--- config.mk ---
export PLATFORM = ihp-sg13g2
export DESIGN_NAME = spi_wo_arb
export DESIGN_NICKNAME = d
export VERILOG_FILES = /design/src/rtl/spi_wo_arb.sv
export SDC_FILE = /design/constraint.sdc
export NUM_CORES = 1
export LEC_CHECK = 0
export BUFFER_PORTS_ARGS = -buffer_cell sg13g2_buf_2
export CELL_PAD_IN_SITES_DETAIL_PLACEMENT = 2
export CELL_PAD_IN_SITES_GLOBAL_PLACEMENT = 2
export CORE_MARGIN = 18
export CORE_UTILIZATION = 30
export CTS_CLUSTER_SIZE = 7
export DETAILED_ROUTE_END_ITERATION = 8
export PLACE_DENSITY_LB_ADDON = 0.12
export SYNTH_ARGS = -nofsm -noshare
export SYNTH_HDL_FRONTEND = slang
export SYNTH_SLANG_ARGS = --single-unit
--- constraint.sdc ---
create_clock -name clk_i -period 1.41 [get_ports clk_i]
set_clock_uncertainty 0.2 [all_clocks]
set_input_delay 0.282 -clock clk_i [delete_from_list [all_inputs] [get_ports clk_i]]
set_output_delay 0.282 -clock clk_i [all_outputs]
set_load 0.05 [all_outputs]
--- src/rtl/spi_wo_arb.sv ---
// Two-requester frame arbiter and byte sequencer in front of the spi_wo byte engine.
// Optional stall timeout is compiled in by defining SPI_ARB_TIMEOUT_EN.
module spi_wo_arb #(
  parameter int unsigned TIMEOUT = 255
) (
  input  logic       clk_i,
  input  logic       rst_i,
  input  logic       req0_i,
  input  logic [7:0] data0_i,
  input  logic       last0_i,
  input  logic       req1_i,
  input  logic [7:0] data1_i,
  input  logic       last1_i,
  output logic       ack0_o,
  output logic       ack1_o,
  output logic [1:0] gnt_o,
  output logic       abort_o,
  output logic [7:0] spi_data_o,
  output logic       spi_start_o,
  input  logic       spi_busy_i
);

  if (TIMEOUT < 1 || TIMEOUT > 65535) begin : g_bad_timeout
    $error("spi_wo_arb: TIMEOUT must be within 1..65535");
  end

  typedef enum logic [1:0] {IDLE, LOAD, WAIT_HI, WAIT_LO} state_t;

  state_t     state_q, state_d;
  logic [1:0] gnt_q, gnt_d;
  logic       ack0_q, ack0_d;
  logic       ack1_q, ack1_d;
  logic       start_q, start_d;
  logic [7:0] data_q, data_d;
  logic       last_q, last_d;
  logic       prio_q, prio_d;

  // Index of the current owner; only meaningful while gnt_q is non-zero.
  logic       wsel;
  logic       req_w;
  logic       last_w;
  logic [7:0] data_w;

  assign wsel   = gnt_q[1];
  assign req_w  = wsel ? req1_i  : req0_i;
  assign last_w = wsel ? last1_i : last0_i;
  assign data_w = wsel ? data1_i : data0_i;

`ifdef SPI_ARB_TIMEOUT_EN
  localparam logic [15:0] TO_LIM = TIMEOUT[15:0];
  logic [15:0] cnt_q, cnt_d;
  logic        abort_q, abort_d;
  logic        stall_s;
`endif

  always_comb begin
    state_d = state_q;
    gnt_d   = gnt_q;
    ack0_d  = 1'b0;
    ack1_d  = 1'b0;
    start_d = 1'b0;
    data_d  = data_q;
    last_d  = last_q;
    prio_d  = prio_q;
    case (state_q)
      IDLE: begin
        if (req0_i && req1_i) begin
          gnt_d   = prio_q ? 2'b10 : 2'b01;
          state_d = LOAD;
        end else if (req0_i || req1_i) begin
          gnt_d   = {req1_i, req0_i};
          state_d = LOAD;
        end
      end
      LOAD: begin
        // Busy can still be high here after a reset abandoned a byte in flight.
        if (req_w && !spi_busy_i) begin
          data_d  = data_w;
          last_d  = last_w;
          start_d = 1'b1;
          ack0_d  = ~wsel;
          ack1_d  = wsel;
          state_d = WAIT_HI;
        end
      end
      WAIT_HI: begin
        if (spi_busy_i) state_d = WAIT_LO;
      end
      WAIT_LO: begin
        if (!spi_busy_i) begin
          if (last_q) begin
            gnt_d   = 2'b00;
            prio_d  = ~wsel;
            state_d = IDLE;
          end else begin
            state_d = LOAD;
          end
        end
      end
      default: state_d = IDLE;
    endcase
`ifdef SPI_ARB_TIMEOUT_EN
    abort_d = 1'b0;
    stall_s = ((state_q == LOAD) && !req_w) || ((state_q == WAIT_HI) && !spi_busy_i);
    if (stall_s && (cnt_q == TO_LIM - 16'd1)) begin
      abort_d = 1'b1;
      gnt_d   = 2'b00;
      prio_d  = ~wsel;
      state_d = IDLE;
    end
    if (state_d != state_q) cnt_d = 16'd0;
    else if (stall_s)       cnt_d = cnt_q + 16'd1;
    else                    cnt_d = cnt_q;
`endif
  end

  always_ff @(posedge clk_i) begin
    if (rst_i) begin
      state_q <= IDLE;
      gnt_q   <= 2'b00;
      ack0_q  <= 1'b0;
      ack1_q  <= 1'b0;
      start_q <= 1'b0;
      data_q  <= 8'h00;
      last_q  <= 1'b0;
      prio_q  <= 1'b0;
`ifdef SPI_ARB_TIMEOUT_EN
      cnt_q   <= 16'd0;
      abort_q <= 1'b0;
`endif
    end else begin
      state_q <= state_d;
      gnt_q   <= gnt_d;
      ack0_q  <= ack0_d;
      ack1_q  <= ack1_d;
      start_q <= start_d;
      data_q  <= data_d;
      last_q  <= last_d;
      prio_q  <= prio_d;
`ifdef SPI_ARB_TIMEOUT_EN
      cnt_q   <= cnt_d;
      abort_q <= abort_d;
`endif
    end
  end

  assign gnt_o       = gnt_q;
  assign ack0_o      = ack0_q;
  assign ack1_o      = ack1_q;
  assign spi_start_o = start_q;
  assign spi_data_o  = data_q;
`ifdef SPI_ARB_TIMEOUT_EN
  assign abort_o     = abort_q;
`else
  assign abort_o     = 1'b0;
`endif

endmodule

==> results of run 1 <==
-- flip-flops by register name, summed over array words and instances (netlist names) --
signal       count
ack0_o           1
state_q          2
gnt_o            2
spi_data_o       8
spi_start_o      1
last_q           1
prio_q           1
ack1_o           1
-- cell families (layout without fill, tap and decap cells) --
group	count (synthesis)	in the layout	share of synthesized area [%]
simple gates	45	45	22.19
flops	17	17	46.93
compound gates	17	17	9.405
mux	13	13	13.60
other cells	2	18	0.8180
buf+inv	11	56	7.055
-- routing by layer --
layer   share of wire (%)  track usage [%]  routed length, um
Metal5                  0                0                  0
Metal4               0.29                0                 11
Metal3                 41            6.619               1576
Metal2                 59            12.17               2260
-- synthesized netlist by cell type, drive strengths merged --
cell type / number / area share [%]
dfrbpq: 17 / 47
mux2: 13 / 14
nand2b: 13 / 6.6
a21oi: 12 / 6.1
nand2: 11 / 4.5
nor2b: 11 / 5.8
buf: 9 / 6.4
nor2: 3 / 1.2
a221oi: 2 / 1.6
inv: 2 / 0.61
nor3: 2 / 1.0
o21ai: 2 / 1.0
a22oi: 1 / 0.61
and2: 1 / 0.51
and3: 1 / 0.72
nand3: 1 / 0.51
nand3b: 1 / 0.72
or2: 1 / 0.51
tiehi: 1 / 0.41
tielo: 1 / 0.41
-- area by class of cell --
| class | count | area (sq um) | area share [%] |
|---|---|---|---|
| flip-flops and latches | 17 | 832.8 | 36.54 |
| inverters | 2 | 10.89 | 0.4777 |
| repair buffers | 46 | 413.7 | 18.15 |
| clock buffers | 5 | 72.58 | 3.185 |
| tie cells | 18 | 130.6 | 5.732 |
| clock inverters | 3 | 16.33 | 0.7166 |
| multi-input cells | 75 | 802.0 | 35.19 |
-- power by group through the flow --
stage,Combinational [uW],Sequential [uW],Clock (uW)
after detailed placement,144,692,0
after global placement,142,691,0
after floorplan,79.5,711,0
final,144,684,256
after global routing,158,685,285
after CTS,145,684,264
-- worst reg2reg max path, stage by stage (launching register included) --
cell and delay, ns:
dfrbpq_1 0.25, nor2b_2 0.18, nand3b_1 0.11, buf_1 0.17
mux2_2 0.18
-- final timing paths --
kind                                         startpoint  slack, ns                          to
worst max-delay path              gnt_o[1]$_SDFFE_PP0P_       0.20                    gnt_o[1]
worst min-delay path                prio_q$_SDFFE_PP0P_       0.14         prio_q$_SDFFE_PP0P_
worst max register to register  state_q[0]$_SDFFE_PP0P_       0.20  spi_data_o[7]$_SDFFE_PP0P_
worst min register to register      prio_q$_SDFFE_PP0P_       0.14         prio_q$_SDFFE_PP0P_
-- through the flow --
step / cells / power [uW] / instance area [sq um] / setup WS [ns] / hold slack (ns)
global route: 166 / 1128 / 2279 / 0.1222 / 0.1631
finish: 166 / 1084 / 2279 / 0.1970 / 0.1449
CTS: 166 / 1093 / 2279 / 0.1658 / 0.1565
floorplan: 121 / 790.4 / 1891 / 0.1764 / 0.09381
global placement: 158 / 832.8 / 2190 / 0.1467 / 0.1285
detailed placement: 158 / 836.2 / 2190 / 0.1274 / 0.1450
-- placed cells by master (no fill, tap or decap) --
cell type	Yosys	routed
a21oi_1	12	12
a221oi_1	2	2
a22oi_1	1	1
and2_1	1	1
and3_1	1	1
buf_1	5	10
buf_2	2	35
buf_4	1	5
buf_8	0	1
dfrbpq_1	17	17
inv_1	2	5
mux2_1	10	10
mux2_2	3	3
nand2_1	11	11
nand2b_1	13	13
nand3_1	1	1
nand3b_1	1	1
nor2_1	3	3
nor2b_1	10	10
nor2b_2	1	1
nor3_1	2	2
o21ai_1	2	2
or2_1	1	1
tiehi	1	17
tielo	1	1
==> impl_results.md, run 1 <==
* Cts repair resizes at 0
* CTS root buffer: buf_4
* Hold-fix buffers, CTS at 0
* Die area at 12750 sq um
* Diode count at 0
* CTS tree: done
* CP Max Fanout at 8
* Switch Pwr at 204.9 uW
* Power Dens Cells at 475.6 nW/um^2
* Max-cap viol count at 0
* Setup_tns at 0 ns
* Netlist cell types at 25
* Tap Cells at 0
* Status: completed
* Nets at 188
* Hold depth at 2
* Depth of the CTS H-tree at 2
* Clock share of power at 23.6%
* DRC viols at 0
* Top-Level Pins at 37
* Max IR drop VDD at 3.776 mV
* #FFs+latches synth at 17
* Clk buf depth at 2
* Crit path DAT at 0.73 ns
* First-pass GRT wire length at 6120 um
* Synth Cell Area at 1774 sq um
* Die Span X at ~110 um
* Setup violations, final at 0
* Slew margin rel. at 93.06%
* Sw Ratio at a little under a fifth
* Max-fanout violation count at 0
* Hold Violations, Final at 0
* Clock Latency Late Sink at 0.19 ns
* Critical Path End Type: output port
* Initial DRC count at 32
* Vias in the first global route at 948
* Die height at 112.9 um
* Slowest cell on crit path: dfrbpq_1
* DRT Pass-1 Iters at 4
* Worst Path Class, Setup: reg -> out
* Buf/Inv on CP at 2
* Vias per cell at 4.928
* Synthesized instance count at 105
* CP Cell Sequence: buf_1 > buf_2
* CORE AREA at 5770 sq um
* Initial core utilization at 30.75%
* Final critical-path required period at roughly 1.2 ns
* R2R depth at 4
* Slowest stage delay, CP at between 0.15 and 0.2 ns
* Post-Route WL at 3848 um
* Post-CTS Setup Bufs at 0
* Fin util at 39.50%
* DR WL/cell at 23.18 um
* Fin crit share at between 80 and 90%
* WP depth at 2
* Initial antenna violation count at 0
* Gr ovfl total at 0
* Area Growth Syn to Fin at 28.43%
* Unrepaired setup endpoints after global routing: false
* All-layer global routing usage at 4.523%
* Placer Congestion at 0.5147
* Number of clock sinks at 17
* Avg Inst Size Synth at roughly 17 sq um
* Leakage at 0.2203 uW
* Seq pwr share at 63.1%
* Vias at 818
* Fillcell total at approximately 420
* Hold WC Path Type: reg -> reg
* Final Slew Violations at 0
* Port buffer count at 35
* Post-synthesis sequential area ratio at 46.93%
* WP data required at ~0.93 ns
* Num CTS Buffers at 5
* Syn. warnings at 1
* Crit path launch type: flop
* Hpwl dp at 3232 um
* Clock transition at path regs at ~0.040 ns
* FP Rows at 20
* Post-DRT Antenna Nets at 0
* Logic pwr share at 13.3%
* Fraction of layout cells with a size suffix above 1 at 27.11%
* FMAX at 0.8244 GHz
* Crit-path leading delay family: buffers and inverters
* Slew @ Worst Pin at 0.1740 ns
* Largest net degree at the start of global routing at 9
* Internal Pwr Total at a little under 900 uW
Note: power is estimated with default switching activity, not from simulation.
==> inputs of run 2 (changes only) <==
- BUFFER_PORTS_ARGS: -buffer_cell sg13g2_buf_2 -> unset
- DONT_BUFFER_PORTS: unset -> 1
==> impl_results.md, run 2 (synthesized netlist as in run 1, its figures left out) <==
* DRT Pass-1 Iters at 4 (unchanged)
* Crit path DAT at 1.10 ns (was 0.73 ns)
* Global Route Metal2 Usage at 10.72% (was 12.17%)
* Clock Latency Late Sink at 0.19 ns (about the same)
* Fraction of layout cells with a size suffix above 1 at 7.087% (was 27.11%)
* FMAX at 0.8169 GHz (was 0.8244 GHz)
* Die height at 112.9 um (unchanged)
* Crit-path leading delay family: multiplexers (was buffers and inverters)
* Grt Metal4 use at 0% (unchanged)
* CTS tree: done (unchanged)
* Critical Path End Type: flop (was output port)
* Power Dens Cells at 546.5 nW/um^2 (was 475.6 nW/um^2)
* Slowest stage delay, CP at 0.26 ns (was 0.19 ns)
* Top-Level Pins at 37 (unchanged)
* WP data required at 1.29 ns (was 0.93 ns)
* CTS root buffer: buf_4 (unchanged)
* Initial core utilization at 30.75% (unchanged)
* Gr ovfl total at 0 (unchanged)
* CORE AREA at 5770 sq um (unchanged)
* Nets at 149 (was 188)
* GR Metal3 Demand/Resource at 6.763% (was 6.619%)
* Post-Route WL at 3637 um (was 3848 um)
* Depth of the CTS H-tree at 2 (unchanged)
* Hold slack at 0.04847 ns (was 0.1449 ns)
* Slowest cell on crit path: dfrbpq_1 (unchanged)
* DR WL/cell at 28.64 um (was 23.18 um)
* Vias per cell at 5.661 (was 4.928)
* Fillcell total at 419 (was 417)
* Sequential Area at 832.8 sq um (unchanged)
* Number of clock sinks at 17 (unchanged)
* Slew @ Worst Pin at 0.2434 ns (was 0.1740 ns)
* Die Span X at 112.9 um (unchanged)
* Setup violations, final at 0 (unchanged)
* Global routing's busiest layer: Metal2 (unchanged)
* Clk buf depth at 2 (unchanged)
* Port buffer count at 0 (was 35)
* Post-DRT Antenna Nets at 0 (unchanged)
* Diode count at 0 (unchanged)
* Clock transition at path regs at 0.04 ns (about the same)
* Max IR drop VDD at 5.751 mV (was 3.776 mV)
* Buf/Inv on CP at 1 (was 2)
* Setup_tns at 0 ns (unchanged)
* Max reg flops at 8 (unchanged)
* Slew margin rel. at 90.29% (was 93.06%)
* Largest net degree at the start of global routing at 24 (was 9)
* Worst Path Class, Setup: reg -> reg (was reg -> out)
* Crit path launch type: flop (unchanged)
* Fin crit share at 86.81% (was 86.03%)
* Tap Cells at 0 (unchanged)
* CP Max Fanout at 8 (unchanged)
* Vias in the first global route at 800 (was 948)
* Area Growth Syn to Fin at 8.487% (was 28.43%)
* Final Slew Violations at 0 (unchanged)
* First-pass GRT wire length at 5587 um (was 6120 um)
* Initial DRC count at 57 (was 32)
* Final critical-path required period at 1.224 ns (was 1.213 ns)
* Hold Violations, Final at 0 (unchanged)
* Hpwl dp at 2806 um (was 3232 um)
* Multi-input logic area at 802.0 sq um (unchanged)
* Num CTS Buffers at 5 (unchanged)
* Vias at 719 (was 818)
* Max-cap viol count at 0 (unchanged)
* Status: completed (unchanged)
* All-layer global routing usage at 4.251% (was 4.523%)
* Initial antenna violation count at 0 (unchanged)
* Unrepaired setup endpoints after global routing: false (unchanged)
* FP Rows at 20 (unchanged)
* Max-fanout violation count at 0 (unchanged)
* Die area at 12750 sq um (unchanged)
* Hold WC Path Type: in -> reg (was reg -> reg)
* DRC viols at 0 (unchanged)
* Placer Congestion at 0.5265 (was 0.5147)
* Cts repair resizes at 0 (unchanged)
* Most frequent cells in the layout: dfrbpq_1 (17), tiehi (17), nand2b_1 (13) (was buf_2 (35), dfrbpq_1 (17), tiehi (17))
* Post-CTS Setup Bufs at 0 (unchanged)
* Fin util at 33.36% (was 39.50%)
* Leakage at 0.2395 uW (was 0.2203 uW)
* CP Cell Sequence: mux2_1 > nand3b_1 > buf_1 > mux2_2 (was buf_1 > buf_2)
==> run 2: cell count changes in the layout (fill, tap and decap cells not counted) <==
cell / change
buf_8: -1
dlygate4sd3_1: +1
buf_1: -4
buf_2: -35
==> run 2: where the power goes <==
part,internal [uW],total (uW),switching (uW)
registers,675,706,30.8
clock network,137,264,127
logic,41.9,82.0,40.1
==> run 2: layout make-up <==
class	count	share of cell area, %
Inverter	2	0.5655
Timing Repair Buffer	7	3.110
Tie cell	18	6.786
Clock inverter	3	0.8483
Sequential cell	17	43.26
Clock buffer	5	3.770
Multi-Input combinational cell	75	41.66
==> run 2: metrics by stage <==
step | total power [uW] | instance area (sq um) | instances | setup WS, ns
6_report | 1052 | 1925 | 127 | 0.1859
5_1_grt | 1097 | 1925 | 127 | 0.06473
2_1_floorplan | 790.4 | 1891 | 121 | 0.1764
3_3_place_gp | 791.3 | 1820 | 118 | 0.2145
4_1_cts | 1062 | 1925 | 127 | 0.1653
3_5_place_dp | 793.5 | 1820 | 118 | 0.1770
==> run 2: what timing repair did <==
action / CTS / global route
endpoints found under the setup margin: 0 / 0
hold buffers: 1 / 0
hold endpoints to repair: 6 / 0
==> run 2: worst register-to-register path, stage by stage, from the launching register on <==
cell	delay, ns
dfrbpq_1	0.26
mux2_1	0.20
nand3b_1	0.05
buf_1	0.18
mux2_2	0.22
==> run 2: worst paths after layout <==
| kind | start | endpoint | slack (ns) | cells past startpoint |
|---|---|---|---|---|
| worst max-delay path | gnt_o[1]$_SDFFE_PP0P_ | spi_data_o[0]$_SDFFE_PP0P_ | 0.19 | 4 |
| worst min-delay path | rst_i | gnt_o[0]$_SDFFE_PP0P_ | 0.05 | 2 |
| worst max register to register | gnt_o[1]$_SDFFE_PP0P_ | spi_data_o[0]$_SDFFE_PP0P_ | 0.19 | 4 |
| worst min register to register | prio_q$_SDFFE_PP0P_ | prio_q$_SDFFE_PP0P_ | 0.14 | 2 |
==> run 2: routing by layer <==
metal	part of all wire [%]	wire length, um
Metal2	55	1984
Metal3	45	1624
Metal4	0.77	28
Metal5	0	0
==> inputs of run 3 (changes only) <==
- PLACE_DENSITY: unset -> 0.64
- PLACE_DENSITY_LB_ADDON: 0.12 -> unset
==> impl_results.md, run 3 (synthesized netlist as in run 1, its figures left out) <==
* Max IR drop VDD at 2.491 mV (was 5.751 mV)
* Switch Pwr at 193.8 uW (was 198.0 uW)
* Post-CTS Setup Bufs at 0 (unchanged)
* Vias in the first global route at 788 (was 800)
* Clock transition at path regs at 0.04 ns (about the same)
* Setup_tns at 0 ns (unchanged)
* Num CTS Buffers at 5 (unchanged)
* GR Metal3 Demand/Resource at 6.072% (was 6.763%)
* Gr ovfl total at 0 (unchanged)
* Sw Ratio at 18.49% (was 18.82%)
* Tap Cells at 0 (unchanged)
* Critical Path End Type: flop (unchanged)
* Unrepaired setup endpoints after global routing: false (unchanged)
* Crit path DAT at 1.11 ns (was 1.10 ns)
* Leakage at 0.2399 uW (was 0.2395 uW)
* Area Growth Syn to Fin at 8.589% (was 8.487%)
* Fin util at 33.40% (was 33.36%)
* FP Rows at 20 (unchanged)
* CP Max Fanout at 8 (unchanged)
* Fillcell total at 415 (was 419)
* Final critical-path required period at 1.235 ns (was 1.224 ns)
* Number of clock sinks at 17 (unchanged)
* First-pass GRT wire length at 5515 um (was 5587 um)
* Cts repair resizes at 0 (unchanged)
* DR WL/cell at 28.71 um (was 28.64 um)
* Internal Pwr Total at 854.2 uW (was 853.8 uW)
* Die area at 12750 sq um (unchanged)
* Setup violations, final at 0 (unchanged)
* Initial DRC count at 19 (was 57)
* Hold Violations, Final at 0 (unchanged)
* Status: completed (unchanged)
* Length of routed wiring on Metal2 at 2097 um (was 1984 um)
* WL Metal4 at 22 um (was 28 um)
* DRC viols at 0 (unchanged)
* Max reg flops at 8 (unchanged)
* Global routing's busiest layer: Metal2 (unchanged)
* Metal3 WL at 1526 um (was 1624 um)
* Initial antenna violation count at 0 (unchanged)
* Fin crit share at 87.56% (was 86.81%)
* Hpwl dp at 2838 um (was 2806 um)
* All-layer global routing usage at 4.218% (was 4.251%)
* Die height at 112.9 um (unchanged)
* CTS tree: done (unchanged)
* Power Dens Cells at 544.0 nW/um^2 (was 546.5 nW/um^2)
* Nets at 149 (unchanged)
* Largest net degree at the start of global routing at 24 (unchanged)
* Port buffer count at 0 (unchanged)
* Vias at 712 (was 719)
* Slew @ Worst Pin at 0.2461 ns (was 0.2434 ns)
* Crit path launch type: flop (unchanged)
* Clk buf depth at 2 (unchanged)
* CORE AREA at 5770 sq um (unchanged)
* Initial core utilization at 30.75% (unchanged)
* Slew margin rel. at 90.19% (was 90.29%)
* Global Route Metal2 Usage at 11.48% (was 10.72%)
* Seq pwr share at 67.3% (was 67.1%)
* FMAX at 0.8100 GHz (was 0.8169 GHz)
* Vias per cell at 5.606 (was 5.661)
* Total power at 1048 uW (was 1052 uW)
* Most frequent cells in the layout: dfrbpq_1 (17), tiehi (17), nand2b_1 (13) (unchanged)
* Die Span X at 112.9 um (unchanged)
* Grt Metal4 use at 0% (unchanged)
* Post-DRT Antenna Nets at 0 (unchanged)
* Max-cap viol count at 0 (unchanged)
* Placed cell count at 118 (unchanged)
* Clock Latency Late Sink at 0.19 ns (about the same)
* Final non-filler cell total at 127 (unchanged)
* Worst Path Class, Setup: reg -> reg (unchanged)
* Post-Route WL at 3646 um (was 3637 um)
* Hold WC Path Type: in -> reg (unchanged)
* Top-Level Pins at 37 (unchanged)
* Fraction of layout cells with a size suffix above 1 at 7.874% (was 7.087%)
* Depth of the CTS H-tree at 2 (unchanged)
* Diode count at 0 (unchanged)
* Max-fanout violation count at 0 (unchanged)
* Clock share of power at 24.6% (was 25.1%)
* Logic pwr share at 8.1% (was 7.8%)
* Final Slew Violations at 0 (unchanged)
* CTS root buffer: buf_4 (unchanged)
* WP data required at 1.28 ns (was 1.29 ns)
* Placer Congestion at 0.5447 (was 0.5265)
* DRT Pass-1 Iters at 3 (was 4)
run 3: cell types whose count changed in the layout (fill, tap and decap cells not counted):
| cell | previous run | this run |
|---|---|---|
| buf_1 | 6 | 5 |
| buf_2 | 0 | 1 |
run 3: layout make-up:
class	instances	area, sq um	area share [%]
multi-input combinational	75	802.0	41.62
clock buffer	5	72.58	3.766
sequential	17	832.8	43.22
timing repair buffer	7	61.69	3.202
clock inverter	3	16.33	0.8475
tie	18	130.6	6.780
inverter	2	10.89	0.5650
run 3: path summary, 6_finish.rpt:
path         slack [ns]                         end  depth (start not counted)                     from
min                0.05  spi_data_o[2]$_SDFFE_PP0P_                          2                    rst_i
max                0.18  spi_data_o[5]$_SDFFE_PP0P_                          4  state_q[0]$_SDFFE_PP0P_
max reg2reg        0.18  spi_data_o[5]$_SDFFE_PP0P_                          4  state_q[0]$_SDFFE_PP0P_
min reg2reg        0.15         prio_q$_SDFFE_PP0P_                          2      prio_q$_SDFFE_PP0P_
run 3: repair_timing:
item                       CTS  global route
hold endpoints to repair     6             0
hold buffers                 1             0
setup endpoints to repair    0             0
run 3: through the flow:
| step | hold WS [ns] | instance area, sq um | setup WS [ns] |
|---|---|---|---|
| after floorplan | 0.09381 | 1891 | 0.1764 |
| after global placement | 0.1165 | 1822 | 0.2067 |
| after detailed placement | 0.1307 | 1822 | 0.1837 |
| after CTS | 0.05189 | 1927 | 0.1619 |
| after global routing | 0.05080 | 1927 | 0.09111 |
| final | 0.05022 | 1927 | 0.1754 |
run 3: critical path, stage by stage (launching register included):
cell      delay (ns)
dfrbpq_1        0.25
nor2b_2         0.19
nand3b_1        0.12
buf_1           0.19
mux2_1          0.17
run 3: power by group through the flow:
stage,combinational (uW),clock (uW),sequential [uW]
after floorplan,79.5,0,711
after global placement,78.6,0,713
after detailed placement,81.1,0,714
after CTS,84.8,271,706
after global routing,94.2,292,707
final,84.5,258,705
run 3: routing by layer:
layer,vias to the layer above,part of all wire [%]
Metal2,321,58
Metal3,6,42
Metal1,385,-
Metal4,0,0.60
Metal5,-,0
